`src/rtl/chunked_borrow_subtractor.sv`:
```
// chunked_borrow_subtractor
// Multi-cycle W-bit subtractor, D = A - B - Bin. One n-bit digit is handled
// per clock, least-significant digit first. Within a digit the borrows come
// from a flat generate/propagate lookahead. The digit borrow-out is
// registered and fed into the next digit.
module chunked_borrow_subtractor #(
    parameter int W = 16,
    parameter int n = 4
) (
    input  logic         clk,
    input  logic         rst,
    input  logic         start,
    output logic         ready,
    input  logic [W-1:0] A,
    input  logic [W-1:0] B,
    input  logic         Bin,
    output logic [W-1:0] D,
    output logic         Bout,
    output logic         V,
    output logic         done
);

    // Number of digits per operand, and an index width that stays legal when W == n.
    localparam int ND = W / n;
    localparam int IDXW = (ND > 1) ? $clog2(ND) : 1;
    localparam logic [IDXW-1:0] LAST_IDX = IDXW'(ND - 1);

    typedef enum logic [1:0] {
        IDLE = 2'd0,
        CALC = 2'd1,
        DONE = 2'd2
    } state_t;

    state_t          state_r;
    logic [IDXW-1:0] idx_r;
    logic [W-1:0]    a_r;
    logic [W-1:0]    b_r;
    logic            borrow_r;

    logic [n-1:0]    a_dig_s;
    logic [n-1:0]    b_dig_s;
    logic [n-1:0]    g_s;
    logic [n-1:0]    p_s;
    logic [n:0]      borrows_s;
    logic [n-1:0]    diff_s;
    logic            last_s;

    // Borrow into every bit position of a digit, each one written as a flat
    // sum of products of g, p and the digit borrow-in. No term depends on
    // another computed borrow, so the logic depth is independent of the
    // bit position.
    // Element [0] is the digit borrow-in. Element [n] is the digit borrow-out.
    function automatic logic [n:0] lookahead_borrows(
        input logic [n-1:0] g,
        input logic [n-1:0] p,
        input logic         b0
    );
        logic [n:0] bw;
        logic       term;
        bw    = '0;
        bw[0] = b0;
        for (int i = 0; i < n; i++) begin
            // The product that carries the incoming borrow across bits 0..i.
            term = b0;
            for (int k = 0; k <= i; k++) begin
                term = term & p[k];
            end
            bw[i+1] = term;
            // A borrow generated at bit j and propagated up through bit i.
            for (int j = 0; j <= i; j++) begin
                term = g[j];
                for (int k = j + 1; k <= i; k++) begin
                    term = term & p[k];
                end
                bw[i+1] = bw[i+1] | term;
            end
        end
        return bw;
    endfunction

    // Select the current digit of the latched operands and form its difference and borrows.
    always_comb begin
        a_dig_s = '0;
        b_dig_s = '0;
        for (int k = 0; k < ND; k++) begin
            a_dig_s = a_dig_s | (a_r[k*n +: n] & {n{idx_r == IDXW'(k)}});
            b_dig_s = b_dig_s | (b_r[k*n +: n] & {n{idx_r == IDXW'(k)}});
        end
        g_s       = ~a_dig_s & b_dig_s;
        p_s       = ~(a_dig_s ^ b_dig_s);
        borrows_s = lookahead_borrows(g_s, p_s, borrow_r);
        diff_s    = a_dig_s ^ b_dig_s ^ borrows_s[n-1:0];
        last_s    = (idx_r == LAST_IDX);
    end

    // Control FSM, operand latches, the digit borrow register and the registered results.
    always_ff @(posedge clk) begin
        if (rst) begin
            state_r  <= IDLE;
            idx_r    <= '0;
            a_r      <= '0;
            b_r      <= '0;
            borrow_r <= 1'b0;
            D        <= '0;
            Bout     <= 1'b0;
            V        <= 1'b0;
            done     <= 1'b0;
            ready    <= 1'b1;
        end else begin
            case (state_r)
                IDLE: begin
                    done <= 1'b0;
                    if (start) begin
                        a_r      <= A;
                        b_r      <= B;
                        borrow_r <= Bin;
                        idx_r    <= '0;
                        state_r  <= CALC;
                        ready    <= 1'b0;
                    end else begin
                        ready <= 1'b1;
                    end
                end
                CALC: begin
                    for (int k = 0; k < ND; k++) begin
                        if (idx_r == IDXW'(k)) begin
                            D[k*n +: n] <= diff_s;
                        end
                    end
                    borrow_r <= borrows_s[n];
                    if (last_s) begin
                        // diff_s[n-1] is the new sign bit of D. It is written on this same edge.
                        Bout    <= borrows_s[n];
                        V       <= (a_r[W-1] ^ b_r[W-1]) & (a_r[W-1] ^ diff_s[n-1]);
                        done    <= 1'b1;
                        ready   <= 1'b1;
                        state_r <= DONE;
                    end else begin
                        idx_r <= idx_r + 1'b1;
                    end
                end
                DONE: begin
                    done <= 1'b0;
                    if (start) begin
                        a_r      <= A;
                        b_r      <= B;
                        borrow_r <= Bin;
                        idx_r    <= '0;
                        state_r  <= CALC;
                        ready    <= 1'b0;
                    end else begin
                        state_r <= IDLE;
                        ready   <= 1'b1;
                    end
                end
                default: begin
                    state_r  <= IDLE;
                    idx_r    <= '0;
                    borrow_r <= 1'b0;
                    done     <= 1'b0;
                    ready    <= 1'b1;
                end
            endcase
        end
    end

endmodule

```
`config.mk`:
```
export PLATFORM = asap7
export DESIGN_NAME = chunked_borrow_subtractor
export DESIGN_NICKNAME = d
export VERILOG_FILES = /design/src/rtl/chunked_borrow_subtractor.sv
export SDC_FILE = /design/constraint.sdc
export NUM_CORES = 1
export LEC_CHECK = 0
export BUFFER_PORTS_ARGS = -buffer_cell BUFx2_ASAP7_75t_R
export CELL_PAD_IN_SITES_DETAIL_PLACEMENT = 0
export CELL_PAD_IN_SITES_GLOBAL_PLACEMENT = 2
export CORE_AREA = 1 1 11.4 11.6
export CORNER = BC
export CTS_CLUSTER_SIZE = 28
export DETAILED_ROUTE_END_ITERATION = 8
export DIE_AREA = 0 0 12.4 12.6
export HOLD_SLACK_MARGIN = 2.0
export PLACE_DENSITY = 0.8
export REMOVE_ABC_BUFFERS = 1
export SYNTH_ARGS = -nofsm -noshare
export SYNTH_HDL_FRONTEND = slang
export SYNTH_SLANG_ARGS = --single-unit
```
`constraint.sdc`:
```
# times in ps, capacitances in fF
create_clock -name clk -period 380 [get_ports clk]
set_input_delay 57 -clock clk [delete_from_list [all_inputs] [get_ports clk]]
set_output_delay 57 -clock clk [all_outputs]
set_load 3 [all_outputs]
```
## Word level (Yosys, flattened, before mapping)

Index checks and enable logic that the tools add are counted.

- Bits in registers: 57
- Input bits: 36

- $add $sub $neg: 1
- Equality and inequality tests: 9
- Mux-type cells: 12
- Bitwise gates (word level): 43
- Reduce and logical (&&, ||, !) cells: 11

Operators by type and width:

| kind | count |
|---|---|
| bitwise AND 4 bit | 9 |
| OR 4 bit | 6 |
| AND reduction 2 bit | 7 |
| bitwise AND 1 bit | 11 |
| OR 1 bit | 10 |
| two-way mux 2 bit | 4 |
| inverter 4 bit | 2 |
| XOR 4 bit | 2 |
| == test 2 bit, second input constant | 3 |
| inequality test 2 bit, second input constant | 3 |
| case mux 2 bit (3 select lines) | 1 |
| == test 2 x 1 -> 1 bit, second input constant | 2 |
| logical NOT 2 bit | 2 |
| two-way mux 1 bit | 4 |
| case mux 1 bit (2 select lines) | 2 |
| case mux 2 bit (2 select lines) | 1 |
| OR reduction 2 bit | 2 |
| adder 2 x 1 -> 2 bit, second input constant | 1 |
| inequality test 2 x 1 -> 1 bit, second input constant | 1 |
| XOR 1 bit | 2 |
| inverter 1 bit | 1 |

## Longest topological paths before layout

Gate-level depths: netlist of the first run.

- Word-level depth: 16
- Mapped depth: 14

## Least setup slack after synthesis of the first run

Ideal clock, no wire load.

- Path type: reg2reg
- Start: register idx_r[1]
- End: register V
- Setup time: 10.1 ps
- Arrival time: 341.2 ps
- Required time: 369.9 ps
- Setup slack: 28.7 ps
- Cell stages (with the launch flop): 15
- Path buffers: 1
- Cell sequence: DFFHQNx1 -> BUFx2 -> AND2x2 -> AO21x1 -> OR2x2 -> OA21x2 -> FAx1 -> FAx1 -> INVx1 -> FAx1 -> INVx1 -> FAx1 -> AND3x1 -> AO21x1 -> OA211x2

- Longest elaborated chain between the ends: 16
- Elaborated cells between the ends (all ways): 35
- Those cells by class: 3 x eq/ne; 30 x bitwise; 2 x reduce/logical

RTL lines:

| what | RTL line | RTL |
|---|---|---|
| start, declared | 35 | `logic [IDXW-1:0] idx_r;` |
| start signal, assigned | 139 | `idx_r <= idx_r + 1'b1;` |
| == test 2 x 1 -> 1 bit or logical NOT 2 bit (tied branches) | 86, 87 |  |
| bitwise AND 4 bit (on tied branches) | 86, 87 |  |
| OR 4 bit (on tied branches) (3 in a row) | 86, 87 |  |
| XOR 4 bit | 90, 92 |  |
| inverter 4 bit | 90 | `p_s = ~(a_dig_s ^ b_dig_s);` |
| bitwise AND 1 bit (3 in a row) | 66 | `term = term & p[k];` |
| OR 1 bit (3 in a row) | 75 | `bw[i+1] = bw[i+1] \| term;` |
| XOR 4 bit (*) | 92 | `diff_s = a_dig_s ^ b_dig_s ^ borrows_s[n-1:0];` |
| net diff_s[3] | 45 | `logic [n-1:0] diff_s;` |
| XOR 1 bit (*) | 134 | `V <= (a_r[W-1] ^ b_r[W-1]) & (a_r[W-1] ^ diff_s[n-1]);` |
| bitwise AND 1 bit (*) | 134 |  |
| end signal, assigned | 134 |  |
| end, declared | 19 | `output logic V,` |

The timed path passes the listed nets; every way through them passes the cells marked *.
A chain may end at the register's enable or synchronous reset.

## Final worst setup path of the first run

Ends and elaborated chain as after synthesis.

==> out/qor.txt, run 1 <==
Fin. Hold Viols -> 0
Cells after Synth -> 289
Worst Tran Pin Value -> 232.0 ps
setup_tns -> 0 ps
WP data arrival -> 368 ps
Core Rows -> 38
maximum root-to-sink buffer count -> 2
cell depth of the worst min-delay path -> 2
mean area per synthesized cell -> 0.1309 µm²
largest net degree at the start of global routing -> 55
final hold slack -> 20.29 ps
worst clock skew -> 4.146 ps
final setup violating endpoints -> 0
reg2reg setup slack -> 48 ps
synthesized flop and latch total -> 57
Peak supply drop -> 0.003922 V
relative slew slack -> 27.49%
RSZ-0062 raised after global routing -> no
P_leak -> 0.02783 µW
register area share after synthesis -> 43.95%
Routed wire per std cell -> 1.606 µm
R2R depth -> 14
Layout Nets -> 379
Core Region -> 106.4 µm²
Pins Over Slew Limit -> 0
Post-DRT Antenna Nets -> 0
CTS tree -> done
FMAX -> 3011 MHz
kind of critical path -> reg -> reg
Critical R2R Launch -> idx_r[1]
Netlist Area Pre-Place -> 37.82 µm²
Remaining Overflow, GRT -> 0
clock root cell -> BUFx2
Total GRT Usage -> 5.545%
M2 wire length -> 302 µm
Setup Fix Bufs, Post-CTS -> 0
clock latency on the worst-skew pair -> 44 ps
Worst-path clk slew -> 23 ps
Starting Density -> 35.55%
TritonCTS Buffers -> 9
Vias/cell -> 5.933
Tcrit/Tclk final -> 87.41%
DR DRC count -> 0
IO Port Bufs -> 55
initial drt markers -> 81
minimum clock period -> 332.2 ps
Die H -> 12.60 µm
final non-filler cell total -> 419
Max FO, Critical Path -> 10
YS warnings -> 1
RePlAce Congestion -> 0.5192
post-synth top area cell -> DFFHQNx1
Die X -> 12.40 µm
DR vias -> 2,486
first-pass GRT wire length -> 1130 µm
cts repair resizes -> 0
total die area -> 156.2 µm²
CP Capture Type -> flip-flop
# hold bufs at CTS -> 0
share of cells above drive strength 1 -> 45.48%
dpl cells -> 404
Max-Cap Viols -> 0
type of the most critical hold path -> in -> reg
Worst R2R End -> V
ant diodes -> 0
H-tree depth -> 3
# clock sinks -> 57
total length of routed wires -> 673 µm
ranking of synthesized cells by area -> DFFHQNx1 (44%), OA211x2 (17%), NAND2x1 (13%)
HPWL Detailed -> 472.4 µm
hold path start -> rst
WL M4 -> 55 µm
post-synth top area share -> 43.95%
I/O pins -> 56
outcome -> finished clean
First-pass DRT Iterations -> 4
Netlist cell types -> 23
number of global-route vias before repair -> 2,498
Worst EP required -> 415 ps
top layer in use -> M5
synth-to-layout area growth -> 17.62%
Hold EP -> state_r[0]
M3 wire length -> 287 µm
critical path startpoint category -> flip-flop
Pwr Density -> 12,330 mW/mm²
## sequential cells by signal (all words and copies together) (netlist names)
name	cells
V	1
ready	1
borrow_r	1
D	16
a_r	16
state_r	2
done	1
b_r	16
Bout	1
idx_r	2
## layer usage
metal	vias to the layer above	GRT usage, %
M7	-	0
M6	0	0
M5	0	2.483
M4	29	2.694
M3	99	9.422
M2	1300	13.02
M1	1058	-
## logic make-up after synthesis
family,synth area share (%)
simple gates,20.93
compound gates,24.13
buf+inv,8.828
flops,43.95
fa+ha+maj,2.159
## worst max-delay path: stages (launching register included)
cell,delay [ps]
DFFHQNx1,63
INVx1,30
BUFx3,28
AO21x1,17
OR2x2,15
OA21x2,14
FAx1,16
INVx1,12
FAx1,17
INVx1,12
FAx1,29
BUFx3,20
AND3x1,18
AO21x1,11
OA211x2,18
## where the power goes
group	internal (µW)	leakage (µW)	switching (µW)
combinational	54.8	0.0173	51.9
sequential	244	0.00921	12.8
clock	103	0.00134	81.4
total	402	0.0278	146
## cell usage after synthesis
cell      number
OR2x2          8
INVx1         36
FAx1           4
OA211x2       56
NAND2x2        1
OR3x2          1
AND3x1         5
BUFx3          3
AOI21x1        1
OAI21x1        4
AND2x2         8
OR4x1          2
OA21x2         6
AND4x1         2
BUFx6f         2
DFFHQNx1      57
BUFx2         15
AO21x1        16
NOR2x1         3
OR3x1          1
NAND2x1       56
BUFx4f         1
OR2x6          1
## how the worst max path moves through the flow
stage                   from  cells after the start  endpoint
floorplan           idx_r[1]                     13         V
global placement    idx_r[1]                     14         V
detailed placement  idx_r[1]                     14         V
CTS                 idx_r[1]                     14         V
global route        idx_r[1]                     14         V
finish              idx_r[1]                     14         V
## per-stage QoR
stage / total power (µW) / utilization [%] / setup slack (ps) / instance area [µm²]
global route: 565.0 / 41.82 / 35.78 / 44.48
detailed placement: 373.3 / 40.21 / 45.79 / 42.78
CTS: 552.0 / 41.82 / 46.24 / 44.48
floorplan: 348.0 / - / -31.67 / 36.06
global placement: 372.8 / 40.21 / 50.02 / 42.78
finish: 548.4 / 41.82 / 47.84 / 44.48
## cells in the final DEF (no fill, tap or decap), drive strengths merged
cell type / synthesis / routed
NOR2: 3 / 3
BUF: 21 / 75
OA21: 6 / 6
AND2: 8 / 8
NAND2: 57 / 57
AO21: 16 / 16
OR2: 9 / 9
AND3: 5 / 5
INV: 36 / 36
OA211: 56 / 56
FA: 4 / 4
OR4: 2 / 2
OR3: 2 / 2
AOI21: 1 / 1
DFFHQN: 57 / 57
AND4: 2 / 2
OAI21: 4 / 4
## cell type report
cell class | count | area, µm²
Fill cell | 594 | 61.89
Multi-Input combinational cell | 175 | 17.86
Sequential cell | 57 | 16.62
Timing Repair Buffer | 60 | 4.505
Tap cell | 76 | 2.216
Clock buffer | 15 | 1.706
Inverter | 36 | 1.575
Power figures use the tool's default switching activity.
==> run 2: changes to the inputs <==
RECOVER_POWER = 25   (was unset)
==> out/qor.txt, run 2 (synthesis gave the netlist of run 1 again) <==
Vias/cell -> 5.981
final setup violating endpoints -> 0
Worst R2R End -> V
Critical R2R Launch -> idx_r[1]
reg2reg setup slack -> 48 ps
CP delay by family, top -> buffers and inverters
ant diodes -> 0
Setup Fix Bufs, Post-CTS -> 0
total die area -> 156.2 µm²
R2R depth -> 14
Sw Share -> 26.63%
WP buf/inv -> 5
H-tree depth -> 3
cell chain of the critical path -> INVx1 > BUFx3 > AO21x1 > OR2x2 > OA21x2 > FAx1 > INVx1 > FAx1 > INVx1 > FAx1 > BUFx3 > AND3x1 > AO21x1 > OA211x2
final worst setup slack -> 48.18 ps
Pins Over Slew Limit -> 0
pre-CTS setup slack -> 45.79 ps
Fin. Hold Viols -> 0
top flop regs -> D (16), a_r (16), b_r (16)
# clock sinks -> 57
Max-Cap Viols -> 0
First-pass DRT Iterations -> 4
Max FO, Critical Path -> 10
largest net degree at the start of global routing -> 55
cts repair resizes -> 0
DR vias -> 2,506
Worst Tran Pin Value -> 253.9 ps
Reg power frac -> 46.7%
Tcrit/Tclk final -> 87.32%
first-pass GRT wire length -> 1130 µm
I/O pins -> 56
total length of routed wires -> 672 µm
switching pwr -> 146.4 µW
Total GRT Usage -> 5.545%
minimum clock period -> 331.8 ps
Core Rows -> 38
cell depth of the worst min-delay path -> 2
Layout Nets -> 379
CTS tree -> done
relative slew slack -> 20.66%
Clk pwr share -> 33.6%
Starting Density -> 35.55%
# fillers -> 594
placed instance area -> 42.78 µm²
kind of critical path -> reg -> reg
hold path start -> rst
type of the most critical hold path -> in -> reg
slowest stage cell on the critical path -> DFFHQNx1
DR DRC count -> 0
WP data arrival -> 367 ps
fin util -> 41.75%
Worst-path clk slew -> 23 ps
max incr delay on CP -> 63 ps
TritonCTS Buffers -> 9
Remaining Overflow, GRT -> 0
# hold bufs at CTS -> 0
Finished Cell Area -> 44.41 µm²
maximum root-to-sink buffer count -> 2
number of global-route vias before repair -> 2,498
critical path startpoint category -> flip-flop
clock root cell -> BUFx2
Worst EP required -> 416 ps
most common library cell in the layout ignoring fill and taps -> BUFx2
RePlAce Congestion -> 0.5192
worst clock skew -> 4.088 ps
Hold EP -> state_r[0]
Logic pwr share -> 19.6%
outcome -> finished clean
internal power -> 403.5 µW
FMAX -> 3014 MHz
clock latency on the worst-skew pair -> 44 ps
initial drt markers -> 88
Post-DRT Antenna Nets -> 0
Die X -> 12.40 µm
HPWL Detailed -> 472.4 µm
Routed wire per std cell -> 1.604 µm
share of cells above drive strength 1 -> 44.90%
Pwr Density -> 12,380 mW/mm²
IO Port Bufs -> 55
Core Region -> 106.4 µm²
synth-to-layout area growth -> 17.42%
Peak supply drop -> 0.003923 V
commonest cells after routing, fill and taps aside -> BUFx2 (64), DFFHQNx1 (57), NAND2x1 (57), OA211x2 (56), INVx1 (36)
RSZ-0062 raised after global routing -> no
P_leak -> 0.02771 µW
CP Capture Type -> flip-flop
Die H -> 12.60 µm
run 2: changes by cell type in the layout (fill, tap and decap cells not counted):
cell     delta
OR3x2       -1
OR3x1       +1
NAND2x2     -1
NAND2x1     +1
run 2: how the worst max path moves through the flow:
stage          startpoint  endpoint  slack [ps]  cells past startpoint
6_report         idx_r[1]         V          48                     14
3_3_place_gp     idx_r[1]         V          50                     14
3_5_place_dp     idx_r[1]         V          46                     14
5_1_grt          idx_r[1]         V          36                     14
2_1_floorplan    idx_r[1]         V         -32                     13
4_1_cts          idx_r[1]         V          46                     14
run 2: cell type report:
class	instances	area [µm²]	share of cell area [%]
Tap cell	76	2.216	4.990
Clock buffer	15	1.706	3.841
Multi-Input combinational cell	175	17.79	40.05
Timing Repair Buffer	60	4.505	10.14
Sequential cell	57	16.62	37.43
Inverter	36	1.575	3.546
run 2: power by group through the flow:
stage | clock network (µW) | registers [µW] | logic (µW)
after floorplan | 0 | 265 | 82.5
final | 185 | 257 | 108
after detailed placement | 0 | 266 | 107
after global routing | 194 | 258 | 114
after CTS | 187 | 257 | 108
after global placement | 0 | 266 | 107
run 2: layer usage:
metal	track usage (%)	wire length [µm]
M2	13.02	300
M3	9.422	287
M4	2.694	56
M5	2.483	27
M6	0	0
M7	0	0
run 2: metrics by stage:
step | hold WS (ps) | power [µW] | instances | setup TNS [ps]
floorplan | 44.73 | 348.0 | 268 | -58.67
global placement | 45.96 | 372.8 | 404 | 0
detailed placement | 45.86 | 373.3 | 404 | 0
CTS | 17.99 | 552.0 | 419 | 0
global route | 16.30 | 566.2 | 419 | 0
finish | 19.91 | 549.9 | 419 | 0
==> run 3: changes to the inputs <==
CORE_AREA = 1 1 9.8 13.5   (was 1 1 11.4 11.6)
DIE_AREA = 0 0 10.8 14.5   (was 0 0 12.4 12.6)
==> out/qor.txt, run 3 (synthesis gave the netlist of run 1 again) <==
Tcrit/Tclk final -> 85.54%
First-pass DRT Iterations -> 3
max incr delay on CP -> 38 ps
Pwr Density -> 12,820 mW/mm²
P_leak -> 0.02805 µW
Peak supply drop -> 0.002470 V
Vias/cell -> 5.706
initial drt markers -> 95
# clock sinks -> 57
number of global-route vias before repair -> 2,456
ant diodes -> 0
TritonCTS Buffers -> 9
RePlAce Congestion -> 0.5136
critical path startpoint category -> flip-flop
M3 wire length -> 321 µm
relative slew slack -> 31.60%
register area -> 16.62 µm²
Multi-input gate area -> 17.79 µm²
minimum clock period -> 325.1 ps
WP data arrival -> 362 ps
total die area -> 156.6 µm²
I/O pins -> 56
Total GRT Usage -> 5.730%
DR DRC count -> 0
Routed wire per std cell -> 1.543 µm
share of cells above drive strength 1 -> 44.90%
DR vias -> 2,482
Remaining Overflow, GRT -> 0
Setup Fix Bufs, Post-CTS -> 0
fin util -> 41.59%
top flop regs -> D (16), a_r (16), b_r (16)
maximum root-to-sink buffer count -> 2
slowest stage cell on the critical path -> DFFHQNx1
commonest cells after routing, fill and taps aside -> DFFHQNx1 (57), NAND2x1 (57), OA211x2 (56), BUFx2 (56), INVx1 (36)
reg2reg setup slack -> 55 ps
Layout Nets -> 379
CP Capture Type -> flip-flop
WP buf/inv -> 4
Core Rows -> 46
clock root cell -> BUFx4
first-pass GRT wire length -> 1112 µm
HPWL Detailed -> 489.7 µm
RSZ-0062 raised after global routing -> no
top layer in use -> M5
CP most frequent cell -> FAx1
kind of critical path -> reg -> reg
largest net degree at the start of global routing -> 55
M2 wire length -> 257 µm
type of the most critical hold path -> in -> reg
cell chain of the critical path -> BUFx3 > AND2x2 > AO21x1 > OR2x2 > OA21x2 > FAx1 > FAx1 > INVx1 > FAx1 > INVx1 > FAx1 > BUFx3 > AND3x1 > AO21x1 > OA211x2
Die X -> 10.80 µm
total length of routed wires -> 671 µm
synth-to-layout area growth -> 19.47%
Max-Cap Viols -> 0
Starting Density -> 34.81%
Core Region -> 108.7 µm²
final setup violating endpoints -> 0
cts repair resizes -> 0
Worst-path clk slew -> 14 ps
CP delay by family, top -> adder cells
FMAX -> 3076 MHz
Pins Over Slew Limit -> 0
placed instance area -> 43.24 µm²
clock latency on the worst-skew pair -> 46 ps
# fillers -> 590
Max FO, Critical Path -> 23
WL M4 -> 52 µm
Post-DRT Antenna Nets -> 0
CTS tree -> done
IO Port Bufs -> 55
worst clock skew -> 2.530 ps
Finished Cell Area -> 45.18 µm²
# hold bufs at CTS -> 0
Fin. Hold Viols -> 0
Worst Tran Pin Value -> 218.9 ps
outcome -> finished clean
setup_tns -> 0 ps
Final Power -> 579.2 µW
Die H -> 14.50 µm
Worst EP required -> 417 ps
H-tree depth -> 3
## run 3: through the flow
stage / hold slack, ps / setup WS (ps) / cells
floorplan: 44.73 / -31.67 / 268
CTS: 18.33 / 56.40 / 435
detailed placement: 46.09 / 53.47 / 420
global route: 17.67 / 39.51 / 435
finish: 20.26 / 54.94 / 435
global placement: 46.10 / 56.78 / 420
## run 3: power by group
group	internal [µW]	total (µW)	switching (µW)
Clock	131	213	82.4
Sequential	246	258	12.5
Combinational	55.5	108	52.0
Total	432	579	147
## run 3: layout make-up
| class | count | share of cell area (%) |
|---|---|---|
| timing repair buffer | 60 | 9.971 |
| clock buffer | 15 | 4.453 |
| multi-input combinational | 175 | 39.37 |
| tap | 92 | 5.937 |
| inverter | 36 | 3.485 |
| sequential | 57 | 36.79 |
## run 3: routing by layer
metal	global-route usage, %	vias to the layer above
M7	0	-
M6	0	0
M5	3.205	0
M4	3.038	34
M3	10.54	84
M2	11.56	1306
M1	-	1058
## run 3: path summary, 6_finish.rpt
| path | cells past startpoint | start | end |
|---|---|---|---|
| worst min register to register | 2 | done | done |
| worst max-delay path | 15 | idx_r[1] | V |
| worst min-delay path | 2 | rst | state_r[0] |
| worst max register to register | 15 | idx_r[1] | V |
